Note: the PDK is modified. The flow below ran on ASAP7 with modified .lib files, in which the cells' delays, pin capacitances and power were randomly rescaled. The results are therefore not those of the original ASAP7. The other PDK files (.lef, .gds, wire RC) are unchanged.

<file path="src/rtl/viewport_normalizer_if.sv">
// Vertex-in / pixel-out handshake bundle for the viewport normalizer.
// Latency: none (wires only).
// Backpressure: valid/ready on both channels; the source holds its data while valid is high and ready is low.
interface viewport_normalizer_if #(
   parameter int CORDW = 16,
   parameter int PIXW  = 10
);
   logic                    in_valid;
   logic                    in_ready;
   logic signed [CORDW-1:0] in_x;
   logic signed [CORDW-1:0] in_y;
   logic signed [CORDW-1:0] in_z;
   logic signed [CORDW-1:0] in_w;
   logic                    out_valid;
   logic                    out_ready;
   logic [PIXW-1:0]         out_pixel_x;
   logic [PIXW-1:0]         out_pixel_y;
   logic                    out_clip;

   // Vertex source / pixel sink side (transform stage and rasteriser)
   modport master (
      output in_valid, in_x, in_y, in_z, in_w, out_ready,
      input  in_ready, out_valid, out_pixel_x, out_pixel_y, out_clip
   );

   // Normalizer side
   modport slave (
      input  in_valid, in_x, in_y, in_z, in_w, out_ready,
      output in_ready, out_valid, out_pixel_x, out_pixel_y, out_clip
   );
endinterface

</file>
<file path="src/rtl/viewport_normalizer.sv">
// Perspective divide + viewport mapping of one homogeneous vertex to clamped screen pixels, with frustum clip reject.
// Latency: 2*(CORDW+SCALEW)+1 cycles from input handshake to out_valid; clipped vertices take 1 cycle.
// Backpressure: one vertex in flight; in_ready is high only when idle, results are held in DONE until out_ready.
module viewport_normalizer #(
   parameter int CORDW    = 16,
   parameter int SCREEN_W = 640,
   parameter int SCREEN_H = 480,
   parameter int SCALEW   = 9,
   parameter int PIXW     = 10
) (
   input logic              clock,
   input logic              reset,
   viewport_normalizer_if.slave bus
);

   localparam int HW = SCREEN_W / 2;
   localparam int HH = SCREEN_H / 2;
   localparam int NW = CORDW + SCALEW;
   localparam int RW = CORDW + 1;
   localparam int CW = $clog2(NW + 1);

   localparam logic [NW-1:0]        HW_N   = NW'(HW);
   localparam logic [NW-1:0]        HH_N   = NW'(HH);
   localparam logic signed [NW+1:0] HW_S   = (NW+2)'(HW);
   localparam logic signed [NW+1:0] HH_S   = (NW+2)'(HH);
   localparam logic signed [NW+1:0] XMAX_S = (NW+2)'(SCREEN_W - 1);
   localparam logic signed [NW+1:0] YMAX_S = (NW+2)'(SCREEN_H - 1);
   localparam logic [CW-1:0]        CNT_X_LAST = CW'(NW);
   localparam logic [CW-1:0]        CNT_Y_LAST = CW'(NW - 1);

   typedef enum logic [1:0] {IDLE, DIV_X, DIV_Y, DONE} state_t;

   state_t state, state_nx;

   logic [NW-1:0]    dvd;       // dividend, shifts left; quotient bits fill from the bottom
   logic [CORDW-1:0] rem;
   logic [NW-1:0]    y_dvd;     // |y|*HH parked until the x divide finishes
   logic [NW-1:0]    qx;
   logic [CORDW-1:0] w_r;
   logic             x_neg;
   logic             y_neg;
   logic             clip_r;
   logic [CW-1:0]    cnt;
   logic [PIXW-1:0]  pix_x_r;
   logic [PIXW-1:0]  pix_y_r;
   logic             clip_out_r;

   // Magnitude in CORDW+1 bits so the most negative input stays exact
   function automatic logic [RW-1:0] mag(input logic [CORDW-1:0] v);
      logic [RW-1:0] s;
      s = {v[CORDW-1], v};
      return v[CORDW-1] ? (~s + RW'(1)) : s;
   endfunction

   function automatic logic [PIXW-1:0] clamp(input logic signed [NW+1:0] v,
                                             input logic signed [NW+1:0] maxv);
      if (v < 0)
         return '0;
      else if (v > maxv)
         return maxv[PIXW-1:0];
      else
         return v[PIXW-1:0];
   endfunction

   logic [RW-1:0] xm, ym, zm, w_ext_in;
   logic          clip_in;

   // Frustum test on the incoming vertex
   always_comb begin
      xm       = mag(bus.in_x);
      ym       = mag(bus.in_y);
      zm       = mag(bus.in_z);
      w_ext_in = {1'b0, bus.in_w};
      clip_in  = bus.in_w[CORDW-1] | (bus.in_w == '0) |
                 (xm > w_ext_in) | (ym > w_ext_in) | (zm > w_ext_in);
   end

   logic [RW-1:0]       rem_sh;
   logic                ge;
   logic [CORDW-1:0]    rem_nx;
   logic [NW-1:0]       dvd_nx;
   logic signed [NW+1:0] px_s, py_s;

   // One restoring-divide step and the pixel mapping of the finished quotients
   always_comb begin
      rem_sh = {rem, dvd[NW-1]};
      ge     = rem_sh >= {1'b0, w_r};
      rem_nx = ge ? (rem_sh[CORDW-1:0] - w_r) : rem_sh[CORDW-1:0];
      dvd_nx = {dvd[NW-2:0], ge};
      px_s   = x_neg ? (HW_S - $signed({2'b00, qx}))     : (HW_S + $signed({2'b00, qx}));
      py_s   = y_neg ? (HH_S + $signed({2'b00, dvd_nx})) : (HH_S - $signed({2'b00, dvd_nx}));
   end

   // State register
   always_ff @(posedge clock or posedge reset) begin
      if (reset)
         state <= IDLE;
      else
         state <= state_nx;
   end

   // Next state: first DIV_X cycle resolves the clip reject, then NW steps for x and NW for y
   always_comb begin
      state_nx = state;
      case (state)
         IDLE:    if (bus.in_valid) state_nx = DIV_X;
         DIV_X:   begin
                     if (cnt == '0 && clip_r)   state_nx = DONE;
                     else if (cnt == CNT_X_LAST) state_nx = DIV_Y;
                  end
         DIV_Y:   if (cnt == CNT_Y_LAST) state_nx = DONE;
         DONE:    if (bus.out_ready) state_nx = IDLE;
         default: state_nx = IDLE;
      endcase
   end

   // Operand capture, divider iteration and result registers
   always_ff @(posedge clock or posedge reset) begin
      if (reset) begin
         dvd        <= '0;
         rem        <= '0;
         y_dvd      <= '0;
         qx         <= '0;
         w_r        <= '0;
         x_neg      <= 1'b0;
         y_neg      <= 1'b0;
         clip_r     <= 1'b0;
         cnt        <= '0;
         pix_x_r    <= '0;
         pix_y_r    <= '0;
         clip_out_r <= 1'b0;
      end else begin
         case (state)
            IDLE: begin
               if (bus.in_valid) begin
                  dvd    <= NW'(xm) * HW_N;
                  y_dvd  <= NW'(ym) * HH_N;
                  w_r    <= bus.in_w;
                  x_neg  <= bus.in_x[CORDW-1];
                  y_neg  <= bus.in_y[CORDW-1];
                  clip_r <= clip_in;
                  rem    <= '0;
                  cnt    <= '0;
               end
            end
            DIV_X: begin
               if (cnt == '0) begin
                  cnt <= CW'(1);
                  if (clip_r) begin
                     pix_x_r    <= '0;
                     pix_y_r    <= '0;
                     clip_out_r <= 1'b1;
                  end
               end else if (cnt == CNT_X_LAST) begin
                  qx  <= dvd_nx;
                  dvd <= y_dvd;
                  rem <= '0;
                  cnt <= '0;
               end else begin
                  dvd <= dvd_nx;
                  rem <= rem_nx;
                  cnt <= cnt + CW'(1);
               end
            end
            DIV_Y: begin
               dvd <= dvd_nx;
               rem <= rem_nx;
               cnt <= cnt + CW'(1);
               if (cnt == CNT_Y_LAST) begin
                  pix_x_r    <= clamp(px_s, XMAX_S);
                  pix_y_r    <= clamp(py_s, YMAX_S);
                  clip_out_r <= 1'b0;
               end
            end
            default: ;
         endcase
      end
   end

   assign bus.in_ready    = (state == IDLE);
   assign bus.out_valid   = (state == DONE);
   assign bus.out_pixel_x = pix_x_r;
   assign bus.out_pixel_y = pix_y_r;
   assign bus.out_clip    = clip_out_r;

endmodule
</file>
<file path="src/flat_wrapper.sv">
// flat-port wrapper written by rule: the top's interface ports become plain ports
module viewport_normalizer_flat 
#(
   parameter int CORDW    = 16,
   parameter int SCREEN_W = 640,
   parameter int SCREEN_H = 480,
   parameter int SCALEW   = 9,
   parameter int PIXW     = 10
)
  (clock, reset, bus_in_valid, bus_in_x, bus_in_y, bus_in_z, bus_in_w, bus_out_ready, bus_in_ready, bus_out_valid, bus_out_pixel_x, bus_out_pixel_y, bus_out_clip);
  viewport_normalizer_if #(.CORDW(CORDW), .PIXW(PIXW)) bus_i ();
  input logic clock;
  input logic reset;
  input wire logic [$bits(bus_i.in_valid)-1:0] bus_in_valid;
  input wire logic [$bits(bus_i.in_x)-1:0] bus_in_x;
  input wire logic [$bits(bus_i.in_y)-1:0] bus_in_y;
  input wire logic [$bits(bus_i.in_z)-1:0] bus_in_z;
  input wire logic [$bits(bus_i.in_w)-1:0] bus_in_w;
  input wire logic [$bits(bus_i.out_ready)-1:0] bus_out_ready;
  output wire logic [$bits(bus_i.in_ready)-1:0] bus_in_ready;
  output wire logic [$bits(bus_i.out_valid)-1:0] bus_out_valid;
  output wire logic [$bits(bus_i.out_pixel_x)-1:0] bus_out_pixel_x;
  output wire logic [$bits(bus_i.out_pixel_y)-1:0] bus_out_pixel_y;
  output wire logic [$bits(bus_i.out_clip)-1:0] bus_out_clip;
  assign bus_i.in_valid = bus_in_valid;
  assign bus_i.in_x = bus_in_x;
  assign bus_i.in_y = bus_in_y;
  assign bus_i.in_z = bus_in_z;
  assign bus_i.in_w = bus_in_w;
  assign bus_i.out_ready = bus_out_ready;
  assign bus_in_ready = bus_i.in_ready;
  assign bus_out_valid = bus_i.out_valid;
  assign bus_out_pixel_x = bus_i.out_pixel_x;
  assign bus_out_pixel_y = bus_i.out_pixel_y;
  assign bus_out_clip = bus_i.out_clip;
  viewport_normalizer #(.CORDW(CORDW), .SCREEN_W(SCREEN_W), .SCREEN_H(SCREEN_H), .SCALEW(SCALEW), .PIXW(PIXW)) u_core (.clock(clock), .reset(reset), .bus(bus_i));
endmodule
</file>
<file path="config.mk">
export PLATFORM = asap7
export DESIGN_NAME = viewport_normalizer_flat
export DESIGN_NICKNAME = d
export VERILOG_FILES = /design/src/rtl/viewport_normalizer_if.sv /design/src/rtl/viewport_normalizer.sv /design/src/flat_wrapper.sv
export SDC_FILE = /design/constraint.sdc
export NUM_CORES = 1
export LEC_CHECK = 0
export BUFFER_PORTS_ARGS = -buffer_cell BUFx3_ASAP7_75t_R
export CORE_MARGIN = 1
export CORE_UTILIZATION = 40
export CORNER = TC
export DETAILED_ROUTE_END_ITERATION = 8
export GPL_ROUTABILITY_DRIVEN = 0
export HOLD_SLACK_MARGIN = 5.0
export SYNTH_ARGS = -nofsm -noshare
export SYNTH_HDL_FRONTEND = slang
export SYNTH_SLANG_ARGS = --single-unit
export TC_NLDM_LIB_FILES = /design/modified/asap7sc7p5t_AO_RVT_TT_nldm_211120.lib /design/modified/asap7sc7p5t_INVBUF_RVT_TT_nldm_220122.lib /design/modified/asap7sc7p5t_OA_RVT_TT_nldm_211120.lib /design/modified/asap7sc7p5t_SIMPLE_RVT_TT_nldm_211120.lib /design/modified/asap7sc7p5t_SEQ_RVT_TT_nldm_220123.lib
</file>
<file path="constraint.sdc">
# times in ps, capacitances in fF
create_clock -name clock -period 1561 [get_ports clock]
set_input_delay 156.1 -clock clock [delete_from_list [all_inputs] [get_ports clock]]
set_output_delay 156.1 -clock clock [all_outputs]
set_load 3 [all_outputs]
</file>
<file path="asap7_excerpts/config.mk">
# Some lines of asap7/config.mk
# A value set with ?= is a default, which the design's own settings replace.
export DONT_USE_CELLS          = *x1p*_ASAP7* *xp*_ASAP7*
export DONT_USE_CELLS          += SDF* ICG*
export MIN_ROUTING_LAYER       ?= M2
export MIN_CLK_ROUTING_LAYER   ?= M4
export MAX_ROUTING_LAYER       ?= M7
</file>
<file path="asap7_excerpts/tech.lef">
# Some lines of asap7/lef/asap7_tech_1x_201209.lef
LAYER M1
  TYPE ROUTING ;
  DIRECTION VERTICAL ;
  PITCH 0.036 ;
  WIDTH 0.018 ;
END M1
LAYER M2
  TYPE ROUTING ;
  DIRECTION HORIZONTAL ;
  WIDTH 0.018 ;
  PITCH 0.045 0.036 ;
END M2
LAYER M3
  TYPE ROUTING ;
  DIRECTION VERTICAL ;
  PITCH 0.036 ;
  WIDTH 0.018 ;
END M3
LAYER M4
  TYPE ROUTING ;
  DIRECTION HORIZONTAL ;
  PITCH 0.048 ;
  WIDTH 0.024 ;
END M4
LAYER M5
  TYPE ROUTING ;
  DIRECTION VERTICAL ;
  PITCH 0.048 ;
  WIDTH 0.024 ;
END M5
LAYER M6
  TYPE ROUTING ;
  DIRECTION HORIZONTAL ;
  PITCH 0.064 ;
  WIDTH 0.032 ;
END M6
LAYER M7
  TYPE ROUTING ;
  DIRECTION VERTICAL ;
  PITCH 0.064 ;
  WIDTH 0.032 ;
  TYPE ROUTING ;
  DIRECTION VERTICAL ;
END M7
# Some lines of asap7/lef/asap7sc7p5t_28_R_1x_220121a.lef
SITE asap7sc7p5t
  CLASS CORE ;
  SIZE 0.054 BY 0.270 ;
END asap7sc7p5t
</file>
<file path="asap7_excerpts/setRC.tcl">
# Some lines of asap7/setRC.tcl
# Resistance in kohm and capacitance in fF, per um of wire. Final timing uses extracted values instead.
set_layer_rc -layer M2 -resistance 4.62311E-02 -capacitance 1.84542E-01
set_layer_rc -layer M3 -resistance 3.63251E-02 -capacitance 1.53955E-01
set_layer_rc -layer M4 -resistance 2.03083E-02 -capacitance 1.89434E-01
set_layer_rc -layer M5 -resistance 1.93005E-02 -capacitance 1.71593E-01
set_layer_rc -layer M6 -resistance 1.18619E-02 -capacitance 1.76146E-01
set_layer_rc -layer M7 -resistance 1.25311E-02 -capacitance 1.47030E-01
set_wire_rc -signal -resistance 3.23151E-02 -capacitance 1.73323E-01
set_wire_rc -clock -resistance 5.13971E-02 -capacitance 1.44549E-01
</file>
<file path="asap7_excerpts/modified/cells.lib">
/* modified .lib: these are not the original PDK's values */
/* Excerpt of the modified library that the flow read. Cells: for some kinds of gate, the type with
   the most total area after synthesis of run 1. It also covers part of the worst setup path after
   layout of run 1. Delay tables are given for some arcs of that path, cut to the rows and columns
   near its slews and loads. Of an arc's conditions, only those that set its delay on the path are
   kept. The other tables are samples, cut to their first index points. All files have the units and
   conditions of the first. Everything else is left out. */
/* /design/modified/asap7sc7p5t_AO_RVT_TT_nldm_211120.lib (modified) */
library (asap7sc7p5t_AO_RVT_TT_nldm_211120) {
  delay_model : table_lookup;
  capacitive_load_unit (1,ff);
  leakage_power_unit : "1pW";
  time_unit : "1ps";
  voltage_unit : "1V";
  nom_voltage : 0.7;
  lu_table_template (delay_template_7x7_x1) {
    variable_1 : input_net_transition;
    variable_2 : total_output_net_capacitance;
  }
  cell (AO21x1_ASAP7_75t_R) {
    area : 0.08748;
    leakage_power () {
      value : 117.693;
    }
    pin (Y) {
      direction : output;
      function : "(A1 * A2) + (B)";
      timing () {
        related_pin : "A2";
        timing_sense : positive_unate;
        timing_type : combinational;
        cell_rise (delay_template_7x7_x1) {
          index_1 ("5, 10, 20");
          index_2 ("0.72, 1.44");
          values ( \
            "11.9307, 14.2746", \
            "13.0137, 15.3529", \
            "15.0684, 17.399" \
          );
        }
      }
    }
    pin (A1) {
      direction : input;
      capacitance : 0.556025;
    }
    pin (A2) {
      direction : input;
      capacitance : 0.57002;
    }
    pin (B) {
      direction : input;
      capacitance : 0.570737;
    }
  }
}
/* /design/modified/asap7sc7p5t_INVBUF_RVT_TT_nldm_220122.lib (modified) */
library (asap7sc7p5t_INVBUF_RVT_TT_nldm_211120) {
  lu_table_template (delay_template_7x7_x1) {
    variable_1 : input_net_transition;
    variable_2 : total_output_net_capacitance;
  }
  cell (BUFx2_ASAP7_75t_R) {
    area : 0.0729;
    leakage_power () {
      value : 253.752;
    }
    pin (Y) {
      direction : output;
      function : "A";
    }
    pin (A) {
      direction : input;
      capacitance : 0.747991;
    }
  }
  cell (BUFx3_ASAP7_75t_R) {
    area : 0.08748;
    pin (Y) {
      direction : output;
      function : "A";
      timing () {
        related_pin : "A";
        timing_sense : positive_unate;
        timing_type : combinational;
        cell_fall (delay_template_7x7_x1) {
          index_1 ("5, 10");
          index_2 ("5.76, 11.52, 23.04");
          values ( \
            "23.7567, 30.7392, 44.063", \
            "25.5398, 32.546, 45.8783" \
          );
        }
      }
    }
    pin (A) {
      direction : input;
      capacitance : 0.881426;
    }
  }
  cell (INVx1_ASAP7_75t_R) {
    area : 0.04374;
    leakage_power () {
      value : 103.341;
    }
    pin (Y) {
      direction : output;
      function : "!A";
      timing () {
        related_pin : "A";
        timing_sense : negative_unate;
        timing_type : combinational;
        cell_fall (delay_template_7x7_x1) {
          index_1 ("20, 40, 80, 160");
          index_2 ("1.44, 2.88, 5.76");
          values ( \
            "9.6295, 13.2492, 19.9418", \
            "12.8323, 17.6999, 25.2353", \
            "17.0769, 23.9016, 33.9426", \
            "22.492, 31.9432, 45.8844" \
          );
        }
      }
    }
    pin (A) {
      direction : input;
      capacitance : 0.644725;
    }
  }
}
/* /design/modified/asap7sc7p5t_OA_RVT_TT_nldm_211120.lib (modified) */
library (asap7sc7p5t_OA_RVT_TT_nldm_211120) {
  lu_table_template (delay_template_7x7_x1) {
    variable_1 : input_net_transition;
    variable_2 : total_output_net_capacitance;
  }
  power_lut_template (power_template_7x7_x1) {
    variable_1 : input_transition_time;
    variable_2 : total_output_net_capacitance;
  }
  cell (OA21x2_ASAP7_75t_R) {
    area : 0.10206;
    leakage_power () {
      value : 288.072;
    }
    pin (Y) {
      direction : output;
      function : "(A1 * B) + (A2 * B)";
      internal_power () {
        related_pin : "B";
        when : "(!A1 * A2)";
        rise_power (power_template_7x7_x1) {
          index_1 ("5, 10, 20");
          index_2 ("1.44, 2.88");
          values ( \
            "0.104696, 0.109755", \
            "0.102464, 0.10737", \
            "0.0999412, 0.102213" \
          );
        }
      }
    }
    pin (A1) {
      direction : input;
      capacitance : 0.565778;
    }
    pin (A2) {
      direction : input;
      capacitance : 0.596589;
    }
    pin (B) {
      direction : input;
      capacitance : 0.584107;
    }
  }
  cell (OA31x2_ASAP7_75t_R) {
    area : 0.2187;
    pin (Y) {
      direction : output;
      function : "(A1 * B1) + (A2 * B1) + (A3 * B1)";
      timing () {
        related_pin : "A2";
        timing_sense : positive_unate;
        timing_type : combinational;
        cell_fall (delay_template_7x7_x1) {
          index_1 ("10, 20, 40");
          index_2 ("1.44, 2.88, 5.76");
          values ( \
            "21.1201, 24.0912, 28.9791", \
            "23.1711, 26.137, 31.0377", \
            "26.7693, 29.7652, 34.7208" \
          );
        }
      }
    }
    pin (A1) {
      direction : input;
      capacitance : 0.899391;
    }
    pin (A2) {
      direction : input;
      capacitance : 0.904043;
    }
    pin (A3) {
      direction : input;
      capacitance : 1.08491;
    }
    pin (B1) {
      direction : input;
      capacitance : 0.511836;
    }
  }
}
/* /design/modified/asap7sc7p5t_SIMPLE_RVT_TT_nldm_211120.lib (modified) */
library (asap7sc7p5t_SIMPLE_RVT_TT_nldm_211120) {
  lu_table_template (delay_template_7x7_x1) {
    variable_1 : input_net_transition;
    variable_2 : total_output_net_capacitance;
  }
  power_lut_template (power_template_7x7_x1) {
    variable_1 : input_transition_time;
    variable_2 : total_output_net_capacitance;
  }
  cell (AND2x2_ASAP7_75t_R) {
    area : 0.08748;
    leakage_power () {
      value : 308.559;
    }
    pin (Y) {
      direction : output;
      function : "(A * B)";
    }
    pin (A) {
      direction : input;
      capacitance : 0.521992;
    }
    pin (B) {
      direction : input;
      capacitance : 0.568428;
    }
  }
  cell (AND3x1_ASAP7_75t_R) {
    area : 0.08748;
    pin (Y) {
      direction : output;
      function : "(A * B * C)";
      timing () {
        related_pin : "C";
        timing_sense : positive_unate;
        timing_type : combinational;
        cell_fall (delay_template_7x7_x1) {
          index_1 ("5, 10");
          index_2 ("2.88, 5.76");
          values ( \
            "23.5212, 33.2738", \
            "25.4193, 35.1595" \
          );
        }
      }
    }
    pin (A) {
      direction : input;
      capacitance : 0.636935;
    }
    pin (B) {
      direction : input;
      capacitance : 0.597256;
    }
    pin (C) {
      direction : input;
      capacitance : 0.596473;
    }
  }
  cell (FAx1_ASAP7_75t_R) {
    area : 0.20412;
    leakage_power () {
      value : 311.918;
    }
    pin (CON) {
      direction : output;
      function : "(!A * !B) + (!A * !CI) + (!B * !CI)";
    }
    pin (SN) {
      direction : output;
      function : "(A * B * !CI) + (A * !B * CI) + (!A * B * CI) + (!A * !B * !CI)";
      timing () {
        related_pin : "B";
        timing_sense : non_unate;
        timing_type : combinational;
        cell_fall (delay_template_7x7_x1) {
          index_1 ("5, 10, 20");
          index_2 ("5.76, 11.52");
          values ( \
            "95.6782, 173.236", \
            "96.7768, 174.377", \
            "99.1296, 176.94" \
          );
        }
      }
    }
    pin (A) {
      direction : input;
      capacitance : 2.06446;
    }
    pin (B) {
      direction : input;
      capacitance : 2.25628;
    }
    pin (CI) {
      direction : input;
      capacitance : 1.68874;
    }
  }
  cell (NAND2x1_ASAP7_75t_R) {
    area : 0.08748;
    leakage_power () {
      value : 107.658;
    }
    pin (Y) {
      direction : output;
      function : "(!A) + (!B)";
      timing () {
        related_pin : "A";
        timing_sense : negative_unate;
        timing_type : combinational;
        cell_rise (delay_template_7x7_x1) {
          index_1 ("5, 10");
          index_2 ("0.72, 1.44");
          values ( \
            "9.96202, 12.8076", \
            "11.6088, 14.5478" \
          );
        }
      }
    }
    pin (A) {
      direction : input;
      capacitance : 1.22783;
    }
    pin (B) {
      direction : input;
      capacitance : 1.22801;
    }
  }
  cell (NOR2x1_ASAP7_75t_R) {
    area : 0.08748;
    leakage_power () {
      value : 131.3;
    }
    pin (Y) {
      direction : output;
      function : "(!A * !B)";
      timing () {
        related_pin : "A";
        timing_sense : negative_unate;
        timing_type : combinational;
        cell_rise (delay_template_7x7_x1) {
          index_1 ("5, 10, 20");
          index_2 ("0.72, 1.44, 2.88");
          values ( \
            "6.45732, 8.40936, 12.2549", \
            "7.50346, 9.4709, 13.3364", \
            "9.16443, 11.3537, 15.24" \
          );
        }
      }
    }
    pin (A) {
      direction : input;
      capacitance : 1.2517;
    }
    pin (B) {
      direction : input;
      capacitance : 1.27147;
    }
  }
  cell (OR2x2_ASAP7_75t_R) {
    area : 0.08748;
    leakage_power () {
      value : 301.874;
    }
    pin (Y) {
      direction : output;
      function : "(A) + (B)";
    }
    pin (A) {
      direction : input;
      capacitance : 0.516851;
    }
    pin (B) {
      direction : input;
      capacitance : 0.531179;
    }
  }
  cell (OR4x1_ASAP7_75t_R) {
    area : 0.10206;
    pin (Y) {
      direction : output;
      function : "(A) + (B) + (C) + (D)";
      timing () {
        related_pin : "A";
        timing_sense : positive_unate;
        timing_type : combinational;
        cell_fall (delay_template_7x7_x1) {
          index_1 ("10, 20, 40, 80");
          index_2 ("2.88, 5.76, 11.52");
          values ( \
            "45.8182, 57.5141, 78.4157", \
            "48.27, 59.9787, 80.9091", \
            "54.2613, 65.9793, 86.8943", \
            "64.1053, 76.1718, 97.3037" \
          );
        }
      }
    }
    pin (A) {
      direction : input;
      capacitance : 0.608098;
    }
    pin (B) {
      direction : input;
      capacitance : 0.562892;
    }
    pin (C) {
      direction : input;
      capacitance : 0.558733;
    }
    pin (D) {
      direction : input;
      capacitance : 0.578577;
    }
  }
  cell (TIEHIx1_ASAP7_75t_R) {
    area : 0.04374;
    leakage_power () {
      value : 1.78874;
    }
    pin (H) {
      direction : output;
      function : "1";
    }
  }
  cell (XNOR2x2_ASAP7_75t_R) {
    area : 0.16038;
    leakage_power () {
      value : 241.268;
    }
    pin (Y) {
      direction : output;
      function : "(A * B) + (!A * !B)";
      timing () {
        related_pin : "B";
        timing_sense : negative_unate;
        timing_type : combinational;
        when : "!A";
        cell_rise (delay_template_7x7_x1) {
          index_1 ("5, 10, 20");
          index_2 ("1.44, 2.88, 5.76, 11.52");
          values ( \
            "29.893, 33.3936, 39.7607, 52.0201", \
            "31.5216, 34.9989, 41.3672, 53.6103", \
            "34.6855, 38.189, 44.5589, 56.8041" \
          );
        }
      }
      internal_power () {
        related_pin : "B";
        when : "!A";
        rise_power (power_template_7x7_x1) {
          index_1 ("5, 10");
          index_2 ("1.44, 2.88, 5.76");
          values ( \
            "0.33299, 0.33832, 0.343557", \
            "0.330298, 0.335407, 0.340452" \
          );
        }
      }
    }
    pin (A) {
      direction : input;
      capacitance : 1.02129;
    }
    pin (B) {
      direction : input;
      capacitance : 0.987365;
    }
  }
}
/* /design/modified/asap7sc7p5t_SEQ_RVT_TT_nldm_220123.lib (modified) */
library (asap7sc7p5t_SEQ_RVT_TT_nldm_220123) {
  lu_table_template (delay_template_7x7) {
    variable_1 : input_net_transition;
    variable_2 : total_output_net_capacitance;
  }
  power_lut_template (passive_power_template_7x1) {
    variable_1 : input_transition_time;
  }
  cell (DFFASRHQNx1_ASAP7_75t_R) {
    area : 0.37908;
    leakage_power () {
      value : 334.724;
    }
    pin (QN) {
      direction : output;
      function : "IQN";
      timing () {
        related_pin : "CLK";
        timing_sense : non_unate;
        timing_type : rising_edge;
        cell_rise (delay_template_7x7) {
          index_1 ("5, 10");
          index_2 ("0.72, 1.44");
          values ( \
            "48.7217, 53.649", \
            "50.3602, 55.2858" \
          );
        }
      }
    }
    pin (CLK) {
      direction : input;
      capacitance : 0.481415;
      internal_power () {
        when : "(!D * !RESETN * !SETN * !QN)";
        rise_power (passive_power_template_7x1) {
          index_1 ("5, 10");
          values ( \
            "0.170889, 0.169029" \
          );
        }
      }
    }
    pin (D) {
      direction : input;
      capacitance : 0.584146;
    }
    pin (RESETN) {
      direction : input;
      capacitance : 0.769382;
    }
    pin (SETN) {
      direction : input;
      capacitance : 1.12263;
    }
    ff (IQN,IQNN) {
      clear : "!SETN";
      clocked_on : "CLK";
      next_state : "!D";
      preset : "!RESETN";
    }
  }
}
</file>
The following results are with the modified .lib, not the original.
======== Word-level counts from Yosys, hierarchy flattened ========
Cells that the tools add are included.
storage, ports and cells
  latch bits .............................. 0
  flip-flop bits (word level) ............. 134
  input bits .............................. 68
  memory bits (read-only) ................. 0
  logic and storage cells ................. 102
  RAM bits ................................ 0
  output and inout port bits .............. 23
  memories ................................ 0
operators by class
  divide/modulo/power cells ............... 0
  multiply operators ...................... 2
  reductions and logical operators ........ 12
  add/subtract/negate cells ............... 9
  equal/unequal tests ..................... 12
  $lt $le $gt $ge ......................... 8
  multiplexer cells ....................... 38
  shift operators ......................... 0
  bitwise logic cells ..................... 8
operators with widths
  operator                                                                           number
  10-bit 2-to-1 mux                                                                  8
  25-bit 2-to-1 mux                                                                  3
  25-bit one-hot mux with 3 select lines                                             1
  16-bit 2-to-1 mux                                                                  4
  27-bit by 1-bit < comparator with 1-bit output, second input constant              2
  27-bit 2-to-1 mux                                                                  2
  17-bit by 1-bit adder with 17-bit output, second input constant                    3
  17-bit by 16-bit greater-than comparator with 1-bit output                         3
  17-bit 2-to-1 mux                                                                  3
  17-bit inverter                                                                    3
  16-bit one-hot mux with 3 select lines                                             1
  10-bit one-hot mux with 2 select lines                                             2
  27-bit by 10-bit greater-than comparator with 1-bit output, second input constant  1
  27-bit by 11-bit greater-than comparator with 1-bit output, second input constant  1
  8-bit by 25-bit adder with 26-bit output, first input constant                     1
  9-bit by 25-bit adder with 26-bit output, first input constant                     1
  8-bit by 25-bit subtractor with 26-bit output, first input constant                1
  9-bit by 25-bit subtractor with 26-bit output, first input constant                1
  17-bit by 4-bit multiplier with 21-bit output, second input constant               1
  17-bit by 3-bit multiplier with 19-bit output, second input constant               1
  17-bit by 16-bit >= comparator with 1-bit output                                   1
  16-bit zero test                                                                   1
  16-bit subtractor                                                                  1
  5-bit 2-to-1 mux                                                                   3
  22 further kinds                                                                   40

======== Longest topological paths before layout ========
Gate-level depths: netlist of run 1.
  word-level depth ........................ 8
  mapped depth ............................ 27

======== Least setup slack after synthesis of run 1 ========
Ideal clock, no wire load.
  path kind ............................... input to register
  start ................................... input port bus_in_y[2]
  end ..................................... register u_core.y_dvd[20]
  path slack .............................. 747.1 ps
  library setup time ...................... 17.6 ps
  stages .................................. 19
  arrival ................................. 796.2 ps
  required time ........................... 1543.4 ps
  path through ............................ BUFx2 > OR4x1 > OR5x1 > OR2x2 > AND2x2 > XNOR2x2 > INVx1 > FAx1 > INVx1 > FAx1 > AND2x2 > OR3x1 > OA21x2 > AND3x1 > OA31x2 > OR3x1 > OA211x2 > XNOR2x2 > AO21x1
on the way
  longest elaborated chain between the ends .. 4
ends and longest elaborated chain
  what                                               line                        source
  from (decl)                                        flat_wrapper.sv:16          input wire logic [$bits(bus_i.in_y)-1:0] bus_in_y;
  17-bit inverter                                    viewport_normalizer.sv:52   return v[CORDW-1] ? (~s + RW'(1)) : s;
  17-bit by 1-bit adder with 17-bit output           viewport_normalizer.sv:52
  17-bit 2-to-1 mux (*)                              viewport_normalizer.sv:52
  17-bit by 4-bit multiplier with 21-bit output (*)  viewport_normalizer.sv:137  y_dvd <= NW'(ym) * HH_N;
  to (signal assigned)                               viewport_normalizer.sv:137
  to (decl)                                          viewport_normalizer.sv:37   logic [NW-1:0] y_dvd;
Mark *: on every way between the ends. The rest lies on a longest branch, timed or not.
A chain may end at the register's enable or synchronous reset.

======== Final worst setup path of run 1 ========
  start ................................... input port bus_in_y[0]
  end ..................................... register u_core.y_dvd[20]
The elaborated chain is that of the path after synthesis.

======== The excerpt's cells in the synthesized netlist of run 1 ========
cells by type
  cell                           number  total area (um2)
  DFFASRHQNx1                    131     49.659
  XNOR2x2                        149     23.897
  OA21x2                         113     11.533
  AND2x2                         105     9.185
  AO21x1                         105     9.185
  INVx1                          158     6.911
  FAx1                           32      6.532
  NAND2x1                        74      6.474
  OR2x2                          72      6.299
  NOR2x1                         63      5.511
  BUFx2                          68      4.957
  AND3x1                         40      3.499
  OR4x1                          34      3.470
  OA31x2                         9       1.968
  BUFx3                          1       0.087
  TIEHIx1                        1       0.044
  types not in the excerpt (29)  434     52.867
  total                          1589    202.079

======== Cell delays on the worst setup path of the routed design of run 1 ========
Loads are pin plus wire capacitance. Wire resistance can move a delay away from a plain table lookup.
start of the path
  path kind ............................... input to register
  arrival at the input port ............... 156.1 ps
arc by arc
  cell     timing arc  edge in and out  wire delay to the input (ps)  input slew (ps)  output load (fF)  cell delay (ps)  arrival at the output (ps)
  BUFx3    A to Y      fall to fall     0.4                           1.2              9.12              24.8             181.2
  OR4x1    A to Y      fall to fall     3.4                           30.6             3.30              53.0             237.6
  OR5x1    D to Y      fall to fall     0.3                           34.5             2.23              62.4             300.2
  OR2x2    B to Y      fall to fall     0.2                           29.4             1.43              31.9             332.3
  AND2x2   B to Y      fall to fall     0.1                           12.1             0.96              21.0             353.5
  XNOR2x2  B to Y      fall to rise     0.1                           9.6              8.68              46.9             400.4
  INVx1    A to Y      rise to fall     1.0                           47.7             2.30              16.7             418.2
  FAx1     B to CON    fall to rise     0.1                           19.4             2.41              28.1             446.4
  FAx1     CON to SN   rise to fall     0.0                           44.7             0.73              13.9             460.2
  INVx1    A to Y      fall to rise     0.0                           20.2             2.30              13.5             473.8
  FAx1     B to SN     rise to fall     0.1                           18.0             6.09              100.7            574.6
  AND2x2   B to Y      fall to fall     0.6                           98.7             1.27              43.8             619.0
  OR3x1    C to Y      fall to fall     0.1                           13.0             1.42              35.1             654.1
  OA21x2   A2 to Y     fall to fall     0.2                           18.9             0.63              21.8             676.1
  AND3x1   C to Y      fall to fall     0.0                           9.4              2.94              25.4             701.5
  OA31x2   A2 to Y     fall to fall     0.2                           24.3             0.90              22.8             724.5
  OR3x1    C to Y      fall to fall     0.1                           9.5              0.54              29.7             754.3
  OA211x2  B to Y      fall to fall     0.0                           11.6             0.93              30.2             784.5
  XNOR2x2  B to Y      fall to rise     0.1                           11.7             0.66              30.2             814.8
  AO21x1   A2 to Y     rise to rise     0.1                           9.8              0.71              12.9             827.7
at the end point
  arrival ................................. 827.8 ps
  required time ........................... 1627.5 ps
  path slack .............................. 799.7 ps

The following results are with the modified .lib, not the original.
==> summary.md, run 1 <==
| Metric | Value |
|---|---|
| Drc violations | 0 |
| Synth area leaders | DFFASRHQNx1 25%, XNOR2x2 12%, OA21x2 5.7%, AND2x2 4.5%, AO21x1 4.5% |
| P_sw | 0.340 mW |
| Hold WS | 49.7 ps |
| Critical Path End Type | register |
| Post-place setup slack | 721 ps |
| CTS tree | done |
| Hold_sp | u_core.y_dvd[4] |
| CP required | 1628 ps |
| Die width | 24.5 microns |
| Combinational power share | 60.1% |
| Crit path kind | input pin to register |
| Starting Density | 40.7% |
| Pre-antenna DRT Iters | 4 |
| Period minus WS final | 761 ps |
| Skew-Pair Late Insertion Delay | 100 ps |
| Worst Skew | 12.1 ps |
| Clock share of power | 18.2% |
| Critical path cell sequence | BUFx3 -> OR4x1 -> OR5x1 -> OR2x2 -> AND2x2 -> XNOR2x2 -> INVx1 -> FAx1 -> INVx1 -> FAx1 -> AND2x2 -> OR3x1 -> OA21x2 -> AND3x1 -> OA31x2 -> OR3x1 -> OA211x2 -> XNOR2x2 -> AO21x1 |
| Yosys cell types | 45 |
| CTS Buf Count | 17 |
| Clk sink count | 131 |
| Antenna Violating Nets Remaining | 0 |
| Setup Buffers After CTS | 0 |
| R2R setup slack | 987 ps |
| I/O pin cnt | 91 |
| FP Rows | 82 |
| DRT iter0 DRCs | 436 |
| Wire per inst | 2.28 microns |
| Outcome | finished, final reports clean |
| Hold Fails Final Rpt | 0 |
| Fin util | 44.8% |
| Slew @ Worst Pin | 220 ps |
| Total Nets Final | 1860 |
| Syn Area/Cell | 0.127 sq um |
| Vias in the first global route | 13500 |
| Primary FF master, synth | DFFASRHQNx1 |
| Vias per cell | 7.79 |
| Highest fanout seen on the critical path | 10 |
| CP max-delay cell | FAx1 |
| Period Utilization, post-route | 48.8% |
| Die span in y | 24.5 microns |
| DR WL M3 | 2.20 mm |
| Largest net degree at the start of global routing | 78 |
| Flop pwr share | 21.7% |
| Simple-Gate Fraction of Synth Area | 23.6% |
| Setup tns final | 0 ps |
| Clk buf depth | 2 |
| RSZ-0062 raised after global routing | no |
| H-tree levels | 4 |
| Setup-failing EPs final | 0 |
| PostCTS Resize Cnt | 0 |
| Yosys warns | 1 |
| Routed wire length | 4.42 mm |
| Fmax | 1310 MHz |
| Setup crit start | bus_in_y[0] |
| Gr usage total | 8.99% |
| Inserted Diodes | 0 |
| Hold Crit Class | register to register |
| CP Launch Type | input pin |
| Power consumption | 0.643 mW |
| Root buf cell | BUFx8 |
| Seq cells post-synth | 131 |
| Die footprint | 599 sq um |
| CP peak stage delay | 101 ps |
| Asr flop ratio synth | 100% |
| Routed vias | 15100 |
| Ratio of cells with drive above 1 in the final layout | 40.0% |
| Core Region | 496 sq um |
| Routed M2 length | 1.89 mm |
| Int Pwr | 0.303 mW |
| Number of max-cap violations | 0 |
| HPWL Detailed | 3.38 mm |
| Sequential element share of the synthesized area | 24.6% |
| Slew HR | 31.3% |
| Largest family of logic cells by synthesized area | compound AO/OA/AOI/OAI gates |
| Max-slew violations | 0 |
| Net Sw Frac | 52.9% |
| Crit path DAT | 828 ps |
| Global-route wire length before repair | 7.03 mm |
| Area growth, synth to finish | 9.93% |
| I/O Buffers | 89 |
| Share of the synthesized area in the top cell type | 24.6% |
| Clock transition at the registers of the reported paths | 14 ps |
| XOR/XNOR Fraction of Synth Area | 13.3% |
| Hold_buf cts | 0 |
| PwrDens | 2900 nW/um^2 |
| Post-synthesis compound-gate area fraction | 26.4% |
| Static leakage | 251 nW |
| M4 wire length | 288 microns |
| Dominant cell type by area after synthesis | DFFASRHQNx1 |
| Synthesized-area fraction occupied by adder cells | 6.02% |
| Grt ovf | 0 |
| Cells after Synth | 1589 |
| Filler Cells Inserted | 2496 |
| Mapped Area | 202 sq um |
| Setup WS post-layout | 800 ps |
| Peak VDD IR | 1080 uV |
| Reg2reg start | u_core.qx[7] |
## critical path, delay by kind of cell
kind / cells / cell delay [ps]
AO/OA/AOI/OAI: 4 / 88
XOR/XNOR: 2 / 77
adder cells (fa/ha/maj): 2 / 143
buffers and inverters: 3 / 55
AND/OR/NAND/NOR: 8 / 302
## logic make-up (layout without fill, tap and decap cells)
group | count (synthesis) | in the layout
AO/OA/AOI/OAI | 463 | 463
buffers and inverters | 230 | 283
AND/OR/NAND/NOR | 521 | 521
other | 2 | 132
adder cells (fa/ha/maj) | 75 | 75
flip-flops | 131 | 131
XOR/XNOR | 167 | 167
## metal layers
| metal | track usage (%) | share of wire, % |
|---|---|---|
| M2 | 22.6 | 43 |
| M4 | 1.93 | 6.5 |
| M7 | 0 | 0 |
| M3 | 18.0 | 50 |
| M6 | 0 | 0 |
| M5 | 1.19 | 1.1 |
## metrics by stage
stage / std cells / cell area [sq um]
6_report: 1936 / 222
5_1_grt: 1936 / 222
4_1_cts: 1936 / 222
3_5_place_dp: 1905 / 215
3_3_place_gp: 1905 / 215
2_1_floorplan: 1719 / 208
## layout make-up
cell class	instances	area [sq um]	area share [%]
clock buffers	20	5.66	2.55
clock inverters	11	1.12	0.505
inverters	158	6.94	3.12
multi-input cells	1226	140	63.0
flip-flops and latches	131	49.7	22.4
well taps	164	4.78	2.15
tie cells	132	5.77	2.60
repair buffers	94	8.22	3.70
## power groups by stage
stage / Clock (mW) / Combinational [mW] / Sequential, mW
finish: 0.117 / 0.387 / 0.140
global route: 0.122 / 0.407 / 0.143
CTS: 0.118 / 0.387 / 0.140
detailed placement: 0 / 0.386 / 0.141
global placement: 0 / 0.383 / 0.140
floorplan: 0 / 0.361 / 0.119
## cells in the mapped netlist, drive strengths merged (4+ instances only)
cell type,number
AND2,105
AND3,41
AND4,37
AND5,7
AO21,105
AO22,12
AO221,7
AO32,25
AOI21,44
AOI211,4
AOI22,4
BUF,72
DFFASRHQN,131
FA,32
INV,158
MAJ,43
NAND2,74
NOR2,63
OA21,113
OA211,35
OA22,14
OA222,17
OA31,9
OAI21,57
OAI22,6
OR2,72
OR3,63
OR4,34
OR5,22
XNOR2,150
XOR2,17
## cells in the final DEF (no fill, tap or decap), drive strengths merged, types with 2 or more instances in the layout
cell	synthesis	routed
NOR3	3	3
AOI211	4	4
AO22	12	12
OA22	14	14
AO21	105	105
DFFASRHQN	131	131
OA33	2	2
OR4	34	34
FA	32	32
AO211	2	2
AO222	2	2
NAND2	74	74
XOR2	17	17
OR3	63	63
OA222	17	17
OAI22	6	6
NOR2	63	63
OA211	35	35
MAJ	43	43
AOI22	4	4
AND2	105	105
TIEHI	1	131
AO32	25	25
OA21	113	113
AOI221	3	3
INV	158	168
AND5	7	7
AO221	7	7
AND3	41	41
AOI21	44	44
XNOR2	150	150
OR5	22	22
OA31	9	9
OAI21	57	57
BUF	72	114
AND4	37	37
OR2	72	72
## final timing paths
path	end	cells after the start
max reg2reg	u_core.bus.out_pixel_x[8]	13
max	u_core.y_dvd[20]	19
max in group asynchronous	u_core.y_dvd[17]	3
min in group asynchronous	u_core.bus.out_pixel_y[0]	2
min	u_core.dvd[4]	1
min reg2reg	u_core.dvd[4]	1
## sequential cells by signal, indices dropped and copies added, names as in the netlist
signal                  count
u_core.qx                  25
u_core.clip_r               1
u_core.w_r                 16
u_core.y_dvd               19
u_core.bus.out_pixel_x     10
u_core.dvd                 25
u_core.rem                 16
u_core.state                2
u_core.y_neg                1
u_core.cnt                  5
u_core.bus.out_clip         1
u_core.x_neg                1
u_core.bus.out_pixel_y      9
(Power assumes the default switching activity.)
==> run 2, diff against run 1 <==
==> constraint.sdc (replaced) <==
# times in ps, capacitances in fF
create_clock -name clock -period 676 [get_ports clock]
set_input_delay 67.6 -clock clock [delete_from_list [all_inputs] [get_ports clock]]
set_output_delay 67.6 -clock clock [all_outputs]
set_load 3 [all_outputs]
The following results are with the modified .lib, not the original.
==> summary.md, run 2 (synthesis gave the netlist of run 1 again) <==
| Metric | Value |
|---|---|
| Dpl cells | 1939 |
| DRT iter0 DRCs | 448 |
| Pre-antenna DRT Iters | 4 |
| Largest net degree at the start of global routing | 102 |
| Outcome | finished, final reports clean |
| FP Rows | 82 |
| CTS tree | done |
| Global-route wire length before repair | 7.15 mm |
| Setup-failing EPs final | 0 |
| Busiest grt layer | M2 |
| Critical Path End Type | register |
| Wire per inst | 2.27 microns |
| Worst Skew | 10.5 ps |
| Slew HR | 32.0% |
| GRT M3 Usage | 18.7% |
| Hold Crit Class | input pin to register |
| Ratio of cells with drive above 1 in the final layout | 41.7% |
| Root buf cell | BUFx8 |
| Period Utilization, post-route | 87.6% |
| Grt ovf | 0 |
| Die span in y | 24.5 microns |
| Clk sink count | 131 |
| Hold Path Depth | 3 |
| Total Nets Final | 1907 |
| Flop pwr share | 20.0% |
| Int Pwr | 0.724 mW |
| M2 usage | 22.3% |
| Largest regs | u_core.dvd x25, u_core.qx x25, u_core.y_dvd x19 |
| HPWL Detailed | 3.47 mm |
| CTS Buf Count | 17 |
| Static leakage | 261 nW |
| Setup tns final | 0 ps |
| Skew-Pair Late Insertion Delay | 97 ps |
| Antenna Violating Nets Remaining | 0 |
| Die footprint | 599 sq um |
| CP required | 744 ps |
| Commonest non-fill, non-tap cell in the layout | INVx1 |
| H-tree levels | 4 |
| Hold Fails Final Rpt | 0 |
| Combinational power share | 61.9% |
| Inserted Diodes | 0 |
| Area growth, synth to finish | 12.1% |
| CP Launch Type | input pin |
| Crit path kind | input pin to register |
| Design area | 226 sq um |
| Routed vias | 15400 |
| Crit path DAT | 660 ps |
| Grt M4 use | 1.83% |
| Worst Reg-to-Reg Cells | 13 |
| Die width | 24.5 microns |
| PwrDens | 6680 nW/um^2 |
| Core Region | 496 sq um |
| RSZ-0062 raised after global routing | no |
| I/O pin cnt | 91 |
| Highest fanout seen on the critical path | 5 |
| Slew @ Worst Pin | 218 ps |
| Clock transition at the registers of the reported paths | 14 ps |
| Number of max-cap violations | 0 |
| Routed wire length | 4.50 mm |
| Fmax | 1690 MHz |
| Vias in the first global route | 14000 |
| Clk buf depth | 2 |
| Max-slew violations | 0 |
| Starting Density | 40.7% |
| Peak VDD IR | 3240 uV |
| P_sw | 0.790 mW |
| Clock share of power | 18.1% |
| I/O Buffers | 89 |
| Vias per cell | 7.76 |
| Drc violations | 0 |
| Cell Count, Final, Fillers Out | 1984 |
| Gr usage total | 9.16% |
| Net Sw Frac | 52.2% |
| Cell Area, Placed | 219 sq um |
| Period minus WS final | 592 ps |
| Most frequent cells in the layout | 156 x INVx1, 149 x XNOR2x2, 131 x DFFASRHQNx1, 131 x TIEHIx1, 124 x BUFx3 |
-- run 2: changes by cell type in the layout (fill, tap and decap cells not counted), moves of 2 or more --
cell | before | now
BUFx2 | 0 | 13
BUFx3 | 94 | 124
INVx5 | 3 | 0
INVx3 | 6 | 4
INVx1 | 158 | 156
BUFx5 | 0 | 5
INVx2 | 0 | 2
BUFx6f | 0 | 4
-- run 2: worst paths after layout --
check	start	end	slack, ps
setup reg to reg	u_core.qx[7]	u_core.bus.out_pixel_x[8]	109
max in group asynchronous	reset	u_core.dvd[11]	506
hold reg to reg	u_core.bus.out_pixel_x[6]	u_core.bus.out_pixel_x[6]	52
setup / recovery	bus_in_y[1]	u_core.y_dvd[20]	84
min in group asynchronous	reset	u_core.bus.out_clip	23
hold / removal	bus_in_w[15]	u_core.clip_r	7
-- run 2: final cells by class --
class	instances	area, sq um
fillers	2623	270
multi-input cells	1226	140
flip-flops and latches	131	49.7
repair buffers	141	12.4
inverters	158	6.97
clock buffers	26	6.36
tie cells	132	5.77
well taps	164	4.78
clock inverters	6	0.437
-- run 2: stage by stage --
step	setup slack (ps)	power [mW]	hold slack, ps	utilization (%)
after floorplan	-19.5	1.11	49.7	-
after global placement	1.82	1.23	51.8	44.1
after detailed placement	-1.02	1.24	52.2	44.1
after CTS	88.5	1.52	5.90	45.6
after global routing	66.4	1.58	5.52	45.6
final	83.8	1.51	7.32	45.6
-- run 2: layer usage --
metal	vias to the layer above	routed length [microns]
M1	5851	-
M4	49	350
M6	0	0
M3	745	2250
M5	0	69
M7	-	0
M2	8750	1830
-- run 2: what timing repair did --
action / 4_1_cts / 5_1_grt
resized for setup: 0 / 0
setup buffers: 0 / 0
hold buffers: 13 / 0
hold endpoints to repair: 41 / 0
endpoints found under the setup margin: 0 / 0
-- run 2: critical path, stage by stage --
cell,delay (ps)
BUFx3,16
OR4x1,54
OR3x1,39
OR2x2,28
AND2x2,21
XNOR2x2,39
INVx1,13
FAx1,52
FAx1,93
NOR2x1,22
AO21x1,20
OA211x2,26
OR3x1,42
OA31x2,24
OR3x1,29
OA211x2,30
XNOR2x2,30
AO21x1,13
-- run 2: power groups by stage --
stage | clock, mW | combinational [mW] | sequential [mW]
2_1_floorplan | 0 | 0.835 | 0.274
3_3_place_gp | 0 | 0.928 | 0.304
3_5_place_dp | 0 | 0.936 | 0.305
4_1_cts | 0.278 | 0.939 | 0.302
5_1_grt | 0.285 | 0.989 | 0.310
6_report | 0.274 | 0.937 | 0.302
==> run 3, diff against run 2 <==
==> constraint.sdc (replaced) <==
# times in ps, capacitances in fF
create_clock -name clock -period 676 [get_ports clock]
set_input_delay 101.4 -clock clock [delete_from_list [all_inputs] [get_ports clock]]
set_output_delay 101.4 -clock clock [all_outputs]
set_load 3 [all_outputs]
The following results are with the modified .lib, not the original.
==> summary.md, run 3 (synthesis gave the netlist of run 1 again) <==
| Metric | Value |
|---|---|
| GRT M3 Usage | 19.0% |
| Largest regs | u_core.dvd x25, u_core.qx x25, u_core.y_dvd x19 |
| Wire per inst | 2.27 microns |
| Crit path DAT | 685 ps |
| Clk sink count | 131 |
| M2 usage | 22.8% |
| Static leakage | 265 nW |
| Starting Density | 40.7% |
| Commonest non-fill, non-tap cell in the layout | INVx1 |
| Setup-failing EPs final | 0 |
| H-tree levels | 4 |
| Area growth, synth to finish | 12.8% |
| M4 wire length | 334 microns |
| Routed M2 length | 1.87 mm |
| Flop pwr share | 19.9% |
| I/O pin cnt | 91 |
| Setup Buffers After CTS | 0 |
| Cell Count, Final, Fillers Out | 2002 |
| Peak VDD IR | 3300 uV |
| Die footprint | 599 sq um |
| Worst Skew | 11.0 ps |
| Fmax | 1620 MHz |
| Int Pwr | 0.728 mW |
| Clock share of power | 17.4% |
| Combinational power share | 62.6% |
| Grt M4 use | 2.00% |
| Outcome | finished, final reports clean |
| Routed wire length | 4.55 mm |
| Period minus WS final | 615 ps |
| Net Sw Frac | 52.4% |
| Crit path kind | input pin to register |
| P_sw | 0.802 mW |
| HPWL Detailed | 3.52 mm |
| Max-slew violations | 0 |
| DR WL M3 | 2.29 mm |
| CP peak stage delay | 56 ps |
| Busiest grt layer | M2 |
| Cell Area, Placed | 222 sq um |
| Most frequent cells in the layout | 158 x INVx1, 155 x BUFx3, 149 x XNOR2x2 |
| Die span in y | 24.5 microns |
| Root buf cell | BUFx8 |
| CTS Buf Count | 17 |
| Design area | 228 sq um |
| Power consumption | 1.53 mW |
| Vias in the first global route | 13900 |
| Global-route wire length before repair | 7.24 mm |
| Inserted Diodes | 0 |
| Routed vias | 15400 |
| Hold Fails Final Rpt | 0 |
| Vias per cell | 7.70 |
| Die width | 24.5 microns |
| CTS tree | done |
| PwrDens | 6710 nW/um^2 |
| Slew HR | 23.7% |
| Clock transition at the registers of the reported paths | 14 ps |
| Hold_buf cts | 0 |
| Gr usage total | 9.29% |
| Total Nets Final | 1926 |
| Period Utilization, post-route | 91.0% |
| Pre-antenna DRT Iters | 4 |
| Number of max-cap violations | 0 |
| RSZ-0062 raised after global routing | no |
| Dpl cells | 1971 |
| CP required | 745 ps |
| CP max-delay cell | FAx1 |
| CP Launch Type | input pin |
| I/O Buffers | 89 |
| Core Region | 496 sq um |
| PostCTS Resize Cnt | 0 |
| Clk buf depth | 2 |
| Slew @ Worst Pin | 244 ps |
| Drc violations | 0 |
| Skew-Pair Late Insertion Delay | 98 ps |
| Grt ovf | 0 |
| DRT iter0 DRCs | 413 |
| Hold Crit Class | input pin to async pin |
| Critical path cell sequence | BUFx3 -> OR4x1 -> OR5x1 -> OR2x2 -> AND2x2 -> XNOR2x2 -> INVx2 -> FAx1 -> INVx1 -> FAx1 -> AND2x2 -> OR3x1 -> AO221x1 -> AND3x4 -> OA31x2 -> OR3x1 -> OA211x2 -> XNOR2x2 -> AO21x1 |
| Antenna Violating Nets Remaining | 0 |
| Ratio of cells with drive above 1 in the final layout | 42.2% |
| Highest fanout seen on the critical path | 5 |
| Largest net degree at the start of global routing | 80 |
| Critical Path End Type | register |
| FP Rows | 82 |
==> run 3: cell types whose count changed in the layout (fill, tap and decap cells not counted) <==
cell / delta
INVx3: +1
BUFx2: -13
INVx4: +1
BUFx6f: +1
BUFx5: -4
BUFx3: +31
BUFx4f: -1
INVx1: +2
==> run 3: final timing paths <==
kind | from | endpoint | slack (ps) | cells after the start
max in group asynchronous | reset | u_core.dvd[16] | 476 | 3
min in group clock | bus_out_ready | u_core.state[1] | 32 | 3
min reg2reg | u_core.bus.out_pixel_x[2] | u_core.bus.out_pixel_x[2] | 52 | 1
max | bus_in_y[1] | u_core.y_dvd[20] | 61 | 19
max reg2reg | u_core.qx[7] | u_core.bus.out_pixel_x[7] | 101 | 13
min | reset | u_core.cnt[2] | 30 | 2
==> run 3: final cells by class <==
| type | count | area (sq um) |
|---|---|---|
| clock inverter | 10 | 0.685 |
| tie | 132 | 5.77 |
| inverter | 158 | 6.97 |
| sequential | 131 | 49.7 |
| timing repair buffer | 160 | 14.3 |
| clock buffer | 21 | 5.77 |
| multi-input combinational | 1226 | 140 |
| fill | 2602 | 268 |
| tap | 164 | 4.78 |
==> run 3: power groups by stage <==
stage / Combinational [mW] / Sequential (mW) / Clock, mW
3_3_place_gp: 0.947 / 0.306 / 0
6_report: 0.958 / 0.305 / 0.267
3_5_place_dp: 0.956 / 0.307 / 0
5_1_grt: 1.01 / 0.312 / 0.277
2_1_floorplan: 0.835 / 0.274 / 0
4_1_cts: 0.958 / 0.305 / 0.268
==> run 3: worst max-delay path: cells and delay by family <==
kind | cells | cell delay [ps]
buffers and inverters | 3 | 37
adders and majority gates | 2 | 97
xor gates and xnor gates | 2 | 70
and+or+nand+nor | 8 | 290
AOI/OAI and AO/OA | 4 | 86
==> run 3: metrics by stage <==
stage / setup WS, ps / TNS (ps) / utilization (%) / hold WS, ps
3_3_place_gp: -16.7 / -46.5 / 44.7 / 52.2
3_5_place_dp: -27.7 / -69.1 / 44.7 / 52.5
5_1_grt: 44.4 / 0 / 46.0 / 30.1
2_1_floorplan: -52.9 / -75.8 / - / 49.7
6_report: 60.6 / 0 / 46.0 / 30.0
4_1_cts: 62.3 / 0 / 46.0 / 33.6
==> run 3: metal layers <==
metal	vias to the layer above	part of all wire (%)
M1	5887	-
M2	8818	41
M3	659	50
M4	56	7.3
M5	0	1.1
M6	0	0
M7	-	0
